--- src/rtl/core_pkg.sv ---
// Shared core definitions: exception/interrupt cause codes, trap FSM states and mtvec modes.
package core_pkg;

  localparam logic [31:0] CAUSE_MISALIGNED_FETCH = 32'h0000_0000;
  localparam logic [31:0] CAUSE_ILLEGAL_INSN     = 32'h0000_0002;
  localparam logic [31:0] CAUSE_BREAKPOINT       = 32'h0000_0003;
  localparam logic [31:0] CAUSE_ECALL_M          = 32'h0000_000B;

  localparam logic [31:0] CAUSE_M_SW_INT    = 32'h8000_0003;
  localparam logic [31:0] CAUSE_M_TIMER_INT = 32'h8000_0007;
  localparam logic [31:0] CAUSE_M_EXT_INT   = 32'h8000_000B;

  // Bit positions shared by the raw lines, the synchronizer bank and mie_i.
  localparam int IRQ_MSI = 0;
  localparam int IRQ_MTI = 1;
  localparam int IRQ_MEI = 2;

  localparam logic [1:0] MTVEC_MODE_DIRECT   = 2'b00;
  localparam logic [1:0] MTVEC_MODE_VECTORED = 2'b01;

  typedef enum logic [1:0] {
    IDLE     = 2'd0,
    FLUSH    = 2'd1,
    REDIRECT = 2'd2
  } trap_state_e;

  function automatic logic [31:0] mtvec_base(input logic [31:0] mtvec);
    return {mtvec[31:2], 2'b00};
  endfunction

endpackage

--- src/rtl/sync_2ff.sv ---
// Two-flop synchronizer for one asynchronous interrupt line.
module sync_2ff (
  input  logic clk_i,
  input  logic rst_i,
  input  logic d_i,
  output logic q_o
);

  logic meta_q;

  always_ff @(posedge clk_i or posedge rst_i) begin
    if (rst_i) begin
      meta_q <= 1'b0;
      q_o    <= 1'b0;
    end else begin
      meta_q <= d_i;
      q_o    <= meta_q;
    end
  end

endmodule

--- src/rtl/trap_ctrl.sv ---
// Trap controller: takes interrupts, exceptions and MRET at write-back, then flushes and redirects.
// Define TRAP_VECTORED_EN to enable vectored interrupt targets when mtvec_i[1:0] selects vectored mode.
module trap_ctrl
  import core_pkg::*;
(
  input  logic        clk_i,
  input  logic        rst_i,
  input  logic        xint_meip_i,
  input  logic        xint_mtip_i,
  input  logic        xint_msip_i,
  input  logic        mstatus_mie_i,
  input  logic [2:0]  mie_i,
  input  logic        wb_valid_i,
  input  logic [31:0] wb_pc_i,
  input  logic        exc_taken_i,
  input  logic        mret_i,
  input  logic [31:0] mtvec_i,
  input  logic [31:0] mepc_i,
  output logic        flush_o,
  output logic        redirect_o,
  output logic [31:0] redirect_pc_o,
  output logic        int_taken_o,
  output logic [31:0] int_cause_o,
  output logic [31:0] int_epc_o
);

  logic [2:0]  sync_q;
  logic [2:0]  pend;
  logic        int_req;
  logic [31:0] sel_cause;
  logic [31:0] base;
  logic [31:0] int_target;
  logic [31:0] target_d;
  logic [31:0] target_q;
  trap_state_e state_q;
  trap_state_e state_d;

  sync_2ff u_sync_mei (.clk_i(clk_i), .rst_i(rst_i), .d_i(xint_meip_i), .q_o(sync_q[IRQ_MEI]));
  sync_2ff u_sync_mti (.clk_i(clk_i), .rst_i(rst_i), .d_i(xint_mtip_i), .q_o(sync_q[IRQ_MTI]));
  sync_2ff u_sync_msi (.clk_i(clk_i), .rst_i(rst_i), .d_i(xint_msip_i), .q_o(sync_q[IRQ_MSI]));

  assign pend    = sync_q & mie_i & {3{mstatus_mie_i}};
  assign int_req = wb_valid_i & (|pend);
  assign base    = mtvec_base(mtvec_i);

  // MSI outranks MTI even though its cause code is lower.
  always_comb begin
    if (pend[IRQ_MEI])      sel_cause = CAUSE_M_EXT_INT;
    else if (pend[IRQ_MSI]) sel_cause = CAUSE_M_SW_INT;
    else                    sel_cause = CAUSE_M_TIMER_INT;
  end

`ifdef TRAP_VECTORED_EN
  assign int_target = (mtvec_i[1:0] == MTVEC_MODE_VECTORED)
                    ? base + {26'd0, sel_cause[3:0], 2'b00}
                    : base;
`else
  logic unused_mtvec_mode;
  assign unused_mtvec_mode = ^mtvec_i[1:0];
  assign int_target = base;
`endif

  always_ff @(posedge clk_i or posedge rst_i) begin
    if (rst_i) begin
      state_q  <= IDLE;
      target_q <= 32'd0;
    end else begin
      state_q  <= state_d;
      target_q <= target_d;
    end
  end

  // Only IDLE accepts events; anything seen in FLUSH/REDIRECT belongs to flushed instructions.
  always_comb begin
    state_d  = state_q;
    target_d = target_q;
    unique case (state_q)
      IDLE: begin
        if (int_req) begin
          state_d  = FLUSH;
          target_d = int_target;
        end else if (exc_taken_i) begin
          state_d  = FLUSH;
          target_d = base;
        end else if (mret_i) begin
          state_d  = FLUSH;
          target_d = mepc_i;
        end
      end
      FLUSH:    state_d = REDIRECT;
      REDIRECT: state_d = IDLE;
      default:  state_d = IDLE;
    endcase
  end

  always_comb begin
    flush_o       = 1'b0;
    redirect_o    = 1'b0;
    redirect_pc_o = 32'd0;
    int_taken_o   = 1'b0;
    int_cause_o   = 32'd0;
    int_epc_o     = 32'd0;
    unique case (state_q)
      IDLE: begin
        if (int_req) begin
          int_taken_o = 1'b1;
          int_cause_o = sel_cause;
          int_epc_o   = wb_pc_i;
        end
      end
      FLUSH: flush_o = 1'b1;
      REDIRECT: begin
        redirect_o    = 1'b1;
        redirect_pc_o = target_q;
      end
      default: ;
    endcase
  end

endmodule

--- config.mk ---
export PLATFORM = asap7
export DESIGN_NAME = trap_ctrl
export DESIGN_NICKNAME = d
export VERILOG_FILES = /design/src/rtl/core_pkg.sv /design/src/rtl/sync_2ff.sv /design/src/rtl/trap_ctrl.sv
export SDC_FILE = /design/constraint.sdc
export NUM_CORES = 1
export LEC_CHECK = 0
export BUFFER_PORTS_ARGS = -buffer_cell BUFx2_ASAP7_75t_R
export CORE_MARGIN = 1
export CORE_UTILIZATION = 44
export CORNER = TC
export CTS_CLUSTER_DIAMETER = 40
export DETAILED_ROUTE_END_ITERATION = 7
export GPL_TIMING_DRIVEN = 0
export PLACE_DENSITY = 0.84
export SYNTH_ARGS = -nofsm -noshare
export SYNTH_HDL_FRONTEND = slang
export SYNTH_SLANG_ARGS = --single-unit
--- constraint.sdc ---
# times in ps, capacitances in fF
create_clock -name clk_i -period 265 [get_ports clk_i]
set_input_delay 13.25 -clock clk_i [delete_from_list [all_inputs] [get_ports clk_i]]
set_output_delay 13.25 -clock clk_i [all_outputs]
set_load 5 [all_outputs]
* Yosys cells after proc, flatten, opt, wreduce, memory -nomap -nowiden
Index checks and enable logic that the tools add are counted.
** Storage, ports and cells
- Register bits after elaboration :: 40
- Bits of input ports :: 108
- Word-level logic and storage cells :: 36
** Cells by class
- Equality and inequality tests :: 3
- Muxes and demuxes :: 18
- Bitwise gates (word level) :: 3
- Reductions and logical operators :: 4
** Operators with widths (count)
- 32-bit 2-to-1 mux :: 8
- 3-bit AND :: 2
- 2-bit 2-to-1 mux :: 3
- 1-bit 2-to-1 mux :: 4
- 4-bit 2-to-1 mux :: 1
- 4-bit inequality test, second input constant :: 1
- 2-bit one-hot mux with 2 select lines :: 1
- 3-bit 2-to-1 mux :: 1
- 3-bit nonzero test :: 1
- 3-bit OR reduction :: 1
- 2-bit by 1-bit equality test with 1-bit output, second input constant :: 1
- 2-bit equality test, second input constant :: 1
- 2-bit zero test :: 1
- 2-bit AND reduction :: 1
- 1-bit AND :: 1

* Longest topological paths before layout
Gate-level depths: netlist of the first run.
- Depth after elaboration :: 6
- Mapped depth :: 7

* By module
A second synthesis of the first run with hierarchy kept.
** Unflattened totals
- Cells, all modules :: 319
- Area total of the unflattened synthesis :: 38.258 um2
** Modules (own cells, without submodules)
- trap_ctrl :: times used 1, cells an instance 301, area each 35.196 um2, seq. area each 12.889 um2
- sync_2ff :: times used 3, cells an instance 6, area each 1.021 um2, seq. area each 0.758 um2

* Worst setup path after synthesis of the first run
OpenSTA, ideal clock, no wires.
- Kind :: flip-flop to output port
- Start :: reg state_q[0]
- End :: out int_cause_o[2]
- Data arrival time :: 242.6 ps
- Required time :: 251.8 ps
- Setup slack :: 9.1 ps
- Stages on the path, launching flop included :: 6
- Buffers on the path :: 2
- Cell sequence :: DFFASRHQNx1 > BUFx2 > AND2x2 > AND3x1 > BUFx2 > OA21x2
** On the way
- Longest elaborated chain between the ends :: 2
** Ends and longest elaborated chain
- start: declaration :: RTL line trap_ctrl.sv:35 : trap_state_e state_q;
- start signal: assignment :: RTL line trap_ctrl.sv:68 : state_q <= state_d;
- 2-bit zero test :: RTL line trap_ctrl.sv:103 : unique case (state_q)
- 32-bit 2-to-1 mux :: RTL line trap_ctrl.sv:103
- end: declaration :: RTL line trap_ctrl.sv:23 : output logic [31:0] int_cause_o,
Every way passes these cells.

* Worst setup path after layout of the first run
- Start :: reg state_q[1]
- End :: out int_epc_o[23]
** On the way
- Longest elaborated chain between the ends :: 2
** Ends and longest elaborated chain
- 2-bit zero test :: RTL line trap_ctrl.sv:103
- 32-bit 2-to-1 mux :: RTL line trap_ctrl.sv:103
- end: declaration :: RTL line trap_ctrl.sv:24 : output logic [31:0] int_epc_o
Every way passes these cells.

==> impl_metrics.env, run 1 <==
export IMPL_run_status="finished with violations"
export IMPL_violations="setup timing"
export IMPL_max_slew_worst_pin_slew_ps=95.9
export IMPL_p_leak_nw=68.4
export IMPL_final_layout_size_suffix_gt1_share_pct=58.1
export IMPL_synth_cell_types=23
export IMPL_stdcell_area_um2=65.7
export IMPL_r2r_slack_ps=-22
export IMPL_synth_top_area_share_pct=40.2
export IMPL_clock_sinks=40
export IMPL_first_pass_iters=4
export IMPL_ioPinCount=207
export IMPL_relSlewSlack_pct=70.0
export IMPL_p_comb_share_pct=66.6
export IMPL_place_inst=625
export IMPL_die_y_um=11.3
export IMPL_hold_class="in -> reg"
export IMPL_pwr_share_seq_pct=25.4
export IMPL_vias=4097
export IMPL_ys_seq_area_share_pct=40.2
export IMPL_coreArea_um2=84.8
export IMPL_dieArea_um2=127
export IMPL_drc=0
export IMPL_ys_top_cells_by_area="DFFASRHQNx1 (40%), OR3x1 (14%), BUFx2 (9.5%)"
export IMPL_worst_ep_required_time_ps=252
export IMPL_clkSlewWorstSetupHoldPaths_ps=36
export IMPL_fin_util_pct=77.5
export IMPL_path_cells="AND2x4 -> AND3x4 -> BUFx6f -> AND2x2 -> BUFx6f"
export IMPL_drtIter0Drc=97
export IMPL_fin_cells=667
export IMPL_yosys_top_cells_count="OR3x1 (60), BUFx2 (49), DFFASRHQNx1 (40), INVx1 (40), AND2x2 (34)"
export IMPL_finalHoldWorstSlack_ps=3.20
export IMPL_crit_path_end_kind="output port"
export IMPL_cp_common_cell="BUFx6f"
export IMPL_htreeDepth=2
export IMPL_grt_pass1_wl_um=1930
export IMPL_routedWlPerCell_um=2.02
export IMPL_synth_avg_cell_area_um2=0.121
export IMPL_ys_ff_latch=40
export IMPL_grtUsageTotal_pct=12.2
export IMPL_io_buffers=177
export IMPL_finalPower_mw=1.22
export IMPL_routed_wl_um=1350
export IMPL_cpPeakStageDelay_ps=82
export IMPL_min_period_ps=291
export IMPL_synth_top_area_cell="DFFASRHQNx1"
export IMPL_finalSetupViolCount=70
export IMPL_hold_violations=0
export IMPL_cts_tree="done"
export IMPL_p_switching_mw=0.499
export IMPL_path_max_fanout=7
export IMPL_r2r_end="target_q[4]"
export IMPL_period_share_pct=110
export IMPL_worstPathArrival_ps=277
export IMPL_synth_main_ff_cell="DFFASRHQNx1"
export IMPL_max_cap_violations=0
export IMPL_die_w_um=11.3
export IMPL_dp_hpwl_um=945
export IMPL_m4_length_um=178
export IMPL_gp_congestion=0.550
export IMPL_finalClockSkew_ps=4.27
export IMPL_rr_startpoint="u_sync_mei.q_o"
export IMPL_wl_m2_um=411
export IMPL_ir_worst_vdd_mv=5.83
export IMPL_wl_m3_um=644
export IMPL_core_rowCount=34
export IMPL_placed_area_um2=55.9
export IMPL_clk_latency_ps=53
export IMPL_p_sw_share_pct=41.1
export IMPL_r2r_cells=8
export IMPL_power_density_mw_per_mm2=18500
export IMPL_hold_depth=4
export IMPL_grt_ovfl_total=0
export IMPL_path_class="reg -> out"
export IMPL_fmax_mhz=3440
export IMPL_slowest_stage="DFFASRHQNx1"
export IMPL_area_delta_synth_final_pct=74.1
export IMPL_insertedDiodeCount=0
export IMPL_cts_buffer_depth=2
export IMPL_synth_cells=313
export IMPL_hold_end="target_q[1]"
export IMPL_yosysWarnings=1
export IMPL_cts_buffers=5
export IMPL_fillers=440
export IMPL_drv_slew=0
export IMPL_yosysMostFrequentCell="OR3x1"
export IMPL_hp_start="mepc_i[1]"
export IMPL_ant_nets=0
export IMPL_clockPowerShare_pct=8.0
export IMPL_grt_max_degree=17
export IMPL_setup_ws_ps=-25.7
export IMPL_grt_setup_unrepaired="true"
export IMPL_cp_start_kind="register"
export IMPL_synth_area_um2=37.7
export IMPL_grt_pass1_vias=3894
export IMPL_cts_root_buf="BUFx2"
export IMPL_power_internal_mw=0.716
export IMPL_final_nets=706
export IMPL_start_util_pct=44.5
export IMPL_viasPerCell=6.14
export IMPL_async_flop_share_pct=100
-- critical path, delay by kind of cell (launching register included) --
kind | cells | cell delay, ps
buffers and inverters | 2 | 44
flip-flops | 1 | 82
AND/OR/NAND/NOR | 3 | 96
-- placed cells by master, fill, tap and decap left out, drive strengths merged --
cell / instances
NOR2: 2
NAND2: 3
TIELO: 27
INV: 44
AO21: 3
OR3: 60
AND2: 34
TIEHI: 40
AND4: 3
AOI21: 1
OAI21: 1
AOI22: 1
OA211: 30
AND3: 34
BUF: 274
DFFASRHQN: 40
OA21: 1
AO222: 1
-- sequential cells by signal (all words and copies together) (netlist names) --
register	cells
u_sync_mei.meta_q	1
u_sync_msi.meta_q	1
target_q	32
u_sync_mei.q_o	1
u_sync_mti.q_o	1
u_sync_msi.q_o	1
u_sync_mti.meta_q	1
state_q	2
-- layer usage --
layer / track usage, % / vias up / part of all wire [%]
M1: - / 1514 / -
M2: 24.4 / 2035 / 30
M3: 25.0 / 414 / 48
M4: 4.49 / 134 / 13
M5: 5.73 / 0 / 8.5
M6: 0 / 0 / 0
M7: 0 / - / 0
-- logic make-up after synthesis --
kind of cell,synth area share [%]
AOI/OAI and AO/OA,11.7
buffers and inverters,16.5
DFF,40.2
other,0.232
and+or+nand+nor,31.4
-- layout make-up --
type	instances	area (µm²)	area share, %
timing repair buffer	212	19.7	29.9
multi-input combinational	174	18.0	27.4
sequential	40	15.2	23.1
buffer	55	5.31	8.08
tie	67	2.93	4.46
tap	68	1.98	3.02
inverter	43	1.97	3.00
clock buffer	7	0.612	0.932
clock inverter	1	0.0875	0.133
-- worst max path at each step --
stage / startpoint / end / cells after the start
final: state_q[1] / int_epc_o[23] / 5
after CTS: u_sync_mei.q_o / int_epc_o[30] / 6
after detailed placement: state_q[0] / int_epc_o[25] / 6
after global routing: state_q[1] / int_cause_o[0] / 5
after global placement: state_q[0] / int_epc_o[25] / 6
after floorplan: state_q[0] / int_cause_o[2] / 5
-- through the flow --
stage	worst slack, ps	setup TNS [ps]
3_5_place_dp	-17.3	-355
5_1_grt	-35.1	-1938
6_report	-25.7	-1400
2_1_floorplan	9.11	0
4_1_cts	-22.6	-1119
3_3_place_gp	-13.2	-226
-- power by group through the flow --
| stage | clock network [mW] | logic (mW) | registers [mW] |
|---|---|---|---|
| floorplan | 0 | 0.508 | 0.312 |
| global placement | 0 | 0.648 | 0.314 |
| detailed placement | 0 | 0.657 | 0.314 |
| CTS | 0.0970 | 0.720 | 0.309 |
| global route | 0.102 | 0.834 | 0.313 |
| finish | 0.0967 | 0.809 | 0.309 |
-- repair_timing --
item,CTS,global route
gates resized for setup,162,69
pin swaps,2,13
hold buffers,14,0
setup buffers,4,5
hold endpoints to repair,13,0
cloned,4,7
setup endpoints to repair,67,102
(Power assumes the default switching activity.)
==> run 2, diff against run 1 <==
- RECOVER_POWER: default -> 100
==> impl_metrics.env, run 2 (synthesis results as in run 1) <==
export IMPL_reg_top3="target_q x32, state_q x2"
export IMPL_pre_cts_ws_ps=-17.3
export IMPL_top_register="target_q"
export IMPL_crit_path_end_kind="output port"
export IMPL_hp_start="mepc_i[1]"
export IMPL_start_util_pct=44.5
export IMPL_place_inst=625
export IMPL_clockPowerShare_pct=8.0
export IMPL_die_w_um=11.3
export IMPL_cp_common_cell="BUFx6f"
export IMPL_ant_nets=0
export IMPL_p_sw_share_pct=41.1
export IMPL_cts_tree="done"
export IMPL_coreArea_um2=84.8
export IMPL_grt_pass1_vias=3894
export IMPL_power_internal_mw=0.712
export IMPL_grt_setup_unrepaired="true"
export IMPL_routed_wl_um=1350
export IMPL_layout_common_cells="BUFx2 (167), OR3x1 (60), BUFx6f (55), BUFx3 (47)"
export IMPL_layout_commonest_cell="BUFx2"
export IMPL_max_slew_worst_pin_slew_ps=83.4
export IMPL_fmax_mhz=3440
export IMPL_die_y_um=11.3
export IMPL_grt_ovfl_total=0
export IMPL_p_comb_share_pct=66.5
export IMPL_drc=0
export IMPL_area_delta_synth_final_pct=73.2
export IMPL_ioPinCount=207
export IMPL_rr_startpoint="u_sync_mei.q_o"
export IMPL_gp_congestion=0.550
export IMPL_cts_root_buf="BUFx2"
export IMPL_dieArea_um2=127
export IMPL_period_share_pct=110
export IMPL_cp_start_kind="register"
export IMPL_pwr_share_seq_pct=25.6
export IMPL_viasPerCell=6.13
export IMPL_hold_violations=0
export IMPL_insertedDiodeCount=0
export IMPL_cts_buffers=5
export IMPL_cpPeakStageDelay_ps=82
export IMPL_hold_class="in -> reg"
export IMPL_path_class="reg -> out"
export IMPL_relSlewSlack_pct=73.9
export IMPL_dp_hpwl_um=945
export IMPL_path_max_fanout=7
export IMPL_p_leak_nw=67.8
export IMPL_drtIter0Drc=113
export IMPL_finalPower_mw=1.21
export IMPL_max_cap_violations=0
export IMPL_violations="setup timing"
export IMPL_path_cells="AND2x4 -> AND3x4 -> BUFx6f -> BUFx2 -> BUFx6f"
export IMPL_p_switching_mw=0.498
export IMPL_run_status="finished with violations"
export IMPL_setup_ws_ps=-25.8
export IMPL_clkSlewWorstSetupHoldPaths_ps=37
export IMPL_worstSetupStartpoint="state_q[1]"
export IMPL_routedWlPerCell_um=2.02
export IMPL_final_layout_size_suffix_gt1_share_pct=58.1
export IMPL_finalSetupViolCount=70
export IMPL_io_buffers=177
export IMPL_final_nets=706
export IMPL_vias=4090
export IMPL_htreeDepth=2
export IMPL_clk_latency_ps=54
export IMPL_clock_sinks=40
export IMPL_grt_pass1_wl_um=1930
export IMPL_worstPathArrival_ps=278
export IMPL_finalHoldWorstSlack_ps=3.38
export IMPL_grt_max_degree=17
export IMPL_fillers=447
export IMPL_cpLargestDelayFamily="flip-flops"
export IMPL_ir_worst_vdd_mv=5.81
export IMPL_drv_slew=0
export IMPL_finalClockSkew_ps=4.31
export IMPL_power_density_mw_per_mm2=18500
export IMPL_worst_ep_required_time_ps=252
export IMPL_fin_cells=667
export IMPL_first_pass_iters=4
export IMPL_min_period_ps=291
export IMPL_fin_util_pct=77.1
export IMPL_cts_buffer_depth=2
export IMPL_core_rowCount=34
export IMPL_grtUsageTotal_pct=12.2
export IMPL_largest_reg_flops=32
export IMPL_slowest_stage="DFFASRHQNx1"
export IMPL_worst_path_buf_inv=3
[run 2: cell types whose count changed in the layout (fill, tap and decap cells not counted)]
| cell | before | now |
|---|---|---|
| BUFx2 | 164 | 167 |
| BUFx6f | 56 | 55 |
| BUFx10 | 2 | 0 |
[run 2: area by class of cell]
class / count / area, µm² / area share (%)
multi-input combinational: 174 / 18.0 / 27.5
tap: 68 / 1.98 / 3.03
clock buffer: 7 / 0.612 / 0.937
timing repair buffer: 212 / 19.3 / 29.5
clock inverter: 1 / 0.0875 / 0.134
tie: 67 / 2.93 / 4.48
inverter: 43 / 1.97 / 3.01
sequential: 40 / 15.2 / 23.2
buffer: 55 / 5.31 / 8.12
[run 2: per-layer routing]
metal	up-vias	routed length (µm)	global-route usage, %
M3	410	643	25.0
M1	1514	-	-
M7	-	0	0
M6	0	0	0
M2	2025	407	24.4
M4	141	178	4.49
M5	0	117	5.73
[run 2: through the flow]
stage	setup TNS [ps]	cell area, µm²
after global routing	-1952	65.4
final	-1403	65.4
after floorplan	0	40.6
after detailed placement	-355	55.9
after global placement	-226	55.5
after CTS	-1119	62.9
[run 2: path summary, 6_finish.rpt]
path | to | slack, ps | cells after the start
hold reg to reg | u_sync_mei.q_o | 45 | 1
setup / recovery | int_cause_o[0] | -26 | 5
hold / removal | target_q[1] | 3 | 4
min in group asynchronous | target_q[1] | 6 | 4
setup reg to reg | target_q[5] | -22 | 8
max in group asynchronous | target_q[13] | 171 | 5
[run 2: power by group through the flow]
| stage | registers (mW) | clock network, mW | logic [mW] |
|---|---|---|---|
| 2_1_floorplan | 0.312 | 0 | 0.508 |
| 3_3_place_gp | 0.314 | 0 | 0.648 |
| 3_5_place_dp | 0.314 | 0 | 0.657 |
| 4_1_cts | 0.309 | 0.0970 | 0.720 |
| 5_1_grt | 0.313 | 0.102 | 0.829 |
| 6_report | 0.309 | 0.0966 | 0.804 |
[run 2: worst reg2reg max path, delay by kind of cell, from the launching register on]
kind            cells  stage delay [ps]
compound gates      4              134
buf+inv             4               85
flops               1               65
[run 2: what timing repair did]
action	CTS	global route
setup buffers	4	5
hold buffers	14	0
gates resized for setup	162	69
endpoints found under the setup margin	67	102
pin swaps	2	13
hold endpoints to repair	13	0
gates cloned	4	7
==> run 3, diff against run 2 <==
- CORE_UTILIZATION: 44 -> 42
- CTS_CLUSTER_DIAMETER: 40 -> 8
- PLACE_DENSITY: 0.84 -> 0.81
==> impl_metrics.env, run 3 (synthesis results as in run 1) <==
export IMPL_violations="setup timing"
export IMPL_reg_top3="target_q x32, state_q x2"
export IMPL_ir_worst_vdd_mv=5.56
export IMPL_run_status="finished with violations"
export IMPL_power_density_mw_per_mm2=18300
export IMPL_slowest_stage="DFFASRHQNx1"
export IMPL_dp_hpwl_um=946
export IMPL_worst_ep_required_time_ps=252
export IMPL_core_rowCount=34
export IMPL_grt_ovfl_total=0
export IMPL_area_delta_synth_final_pct=71.0
export IMPL_fillers=441
export IMPL_htreeDepth=2
export IMPL_drtIter0Drc=55
export IMPL_p_sw_share_pct=40.9
export IMPL_crit_path_end_kind="output port"
export IMPL_die_y_um=11.5
export IMPL_setup_ws_ps=-27.5
export IMPL_first_pass_iters=4
export IMPL_clockPowerShare_pct=7.9
export IMPL_max_cap_violations=0
export IMPL_pwr_share_seq_pct=26.2
export IMPL_period_share_pct=110
export IMPL_grt_pass1_wl_um=1960
export IMPL_final_layout_size_suffix_gt1_share_pct=57.7
export IMPL_cts_root_buf="BUFx2"
export IMPL_cp_start_kind="register"
export IMPL_p_switching_mw=0.484
export IMPL_pre_cts_ws_ps=-18.0
export IMPL_drc=0
export IMPL_start_util_pct=43.5
export IMPL_grt_max_degree=25
export IMPL_final_nets=701
export IMPL_p_comb_share_pct=65.9
export IMPL_power_internal_mw=0.700
export IMPL_insertedDiodeCount=0
export IMPL_max_slew_worst_pin_slew_ps=151
export IMPL_relSlewSlack_pct=52.8
export IMPL_routed_wl_um=1310
export IMPL_ant_nets=0
export IMPL_grt_pass1_vias=3916
export IMPL_place_inst=624
export IMPL_clkSlewWorstSetupHoldPaths_ps=35
export IMPL_clk_latency_ps=53
export IMPL_fmax_mhz=3420
export IMPL_cts_buffer_depth=2
export IMPL_finalClockSkew_ps=5.26
export IMPL_clock_sinks=40
export IMPL_die_w_um=11.5
export IMPL_hold_violations=0
export IMPL_min_period_ps=293
export IMPL_path_max_fanout=8
export IMPL_top_register="target_q"
export IMPL_path_cells="INVx2 -> AO222x2 -> AND3x4 -> BUFx6f -> AND2x2 -> BUFx6f"
export IMPL_fin_cells=661
export IMPL_p_leak_nw=66.7
export IMPL_cpPeakStageDelay_ps=65
export IMPL_gp_congestion=0.542
export IMPL_hold_class="in -> reg"
export IMPL_cts_buffers=5
export IMPL_vias=4057
export IMPL_largest_reg_flops=32
export IMPL_grtUsageTotal_pct=11.5
export IMPL_layout_commonest_cell="BUFx2"
export IMPL_io_buffers=177
export IMPL_dieArea_um2=132
export IMPL_finalSetupViolCount=71
export IMPL_cp_common_cell="BUFx6f"
export IMPL_path_class="reg -> out"
export IMPL_coreArea_um2=86.8
export IMPL_routedWlPerCell_um=1.98
export IMPL_cts_tree="done"
export IMPL_worstPathArrival_ps=279
export IMPL_drv_slew=0
export IMPL_layout_common_cells="BUFx2 (168), OR3x1 (60), BUFx6f (54), BUFx3 (44)"
export IMPL_grt_setup_unrepaired="true"
export IMPL_ioPinCount=207
export IMPL_finalPower_mw=1.18
export IMPL_viasPerCell=6.14
run 3: area by class of cell:
type | count | area, µm² | share of cell area (%)
Inverter | 43 | 1.97 | 3.05
Clock buffer | 7 | 0.642 | 0.994
Multi-Input combinational cell | 173 | 17.7 | 27.4
Tap cell | 68 | 1.98 | 3.07
Sequential cell | 40 | 15.2 | 23.5
Buffer | 55 | 5.29 | 8.20
Timing Repair Buffer | 208 | 18.9 | 29.3
Tie cell | 67 | 2.93 | 4.54
run 3: power groups by stage:
stage,Sequential [mW],Clock [mW],Combinational (mW)
global placement,0.314,0,0.649
finish,0.310,0.0938,0.780
global route,0.312,0.0993,0.806
floorplan,0.312,0,0.508
detailed placement,0.315,0,0.654
CTS,0.310,0.0953,0.712
run 3: timing repair:
action | in CTS | in global routing
gates cloned | 3 | 4
pin swaps | 26 | 12
endpoints found under the setup margin | 67 | 101
resized for setup | 163 | 57
hold endpoints to repair | 21 | 0
setup buffers | 5 | 4
hold buffers | 14 | 0
run 3: worst paths after layout:
| check | slack (ps) | from | cells past startpoint | endpoint |
|---|---|---|---|---|
| worst max-delay path | -28 | u_sync_mei.q_o | 6 | int_epc_o[25] |
| worst min-delay path | 3 | mepc_i[1] | 4 | target_q[1] |
| worst max register to register | -21 | u_sync_mei.q_o | 8 | target_q[5] |
| worst min register to register | 42 | u_sync_msi.meta_q | 1 | u_sync_msi.q_o |
| max in group asynchronous | 120 | rst_i | 5 | target_q[23] |
| min in group asynchronous | 24 | rst_i | 4 | target_q[4] |
run 3: through the flow:
step / area [µm²] / hold slack (ps) / TNS (ps) / util [%]
3_3_place_gp: 55.5 / 18.8 / -257 / 63.9
6_report: 64.5 / 3.07 / -1405 / 74.4
3_5_place_dp: 55.8 / 18.7 / -369 / 64.3
2_1_floorplan: 40.6 / 2.87 / 0 / -
4_1_cts: 62.9 / 3.14 / -1033 / 72.5
5_1_grt: 64.5 / 1.24 / -1882 / 74.4
run 3: critical path: cells and delay by family, from the launching register on:
family / cells / cell delay [ps]
and+or+nand+nor: 2 / 58
buffers and inverters: 3 / 55
AOI/OAI and AO/OA: 1 / 45
DFF: 1 / 65
run 3: metal layers:
layer / vias to the layer above / wire [µm] / GRT usage, %
M3: 399 / 645 / 23.6
M5: 0 / 101 / 5.19
M7: - / 0 / 0
M6: 0 / 0 / 0
M2: 2033 / 405 / 22.8
M4: 124 / 153 / 4.54
M1: 1501 / - / -
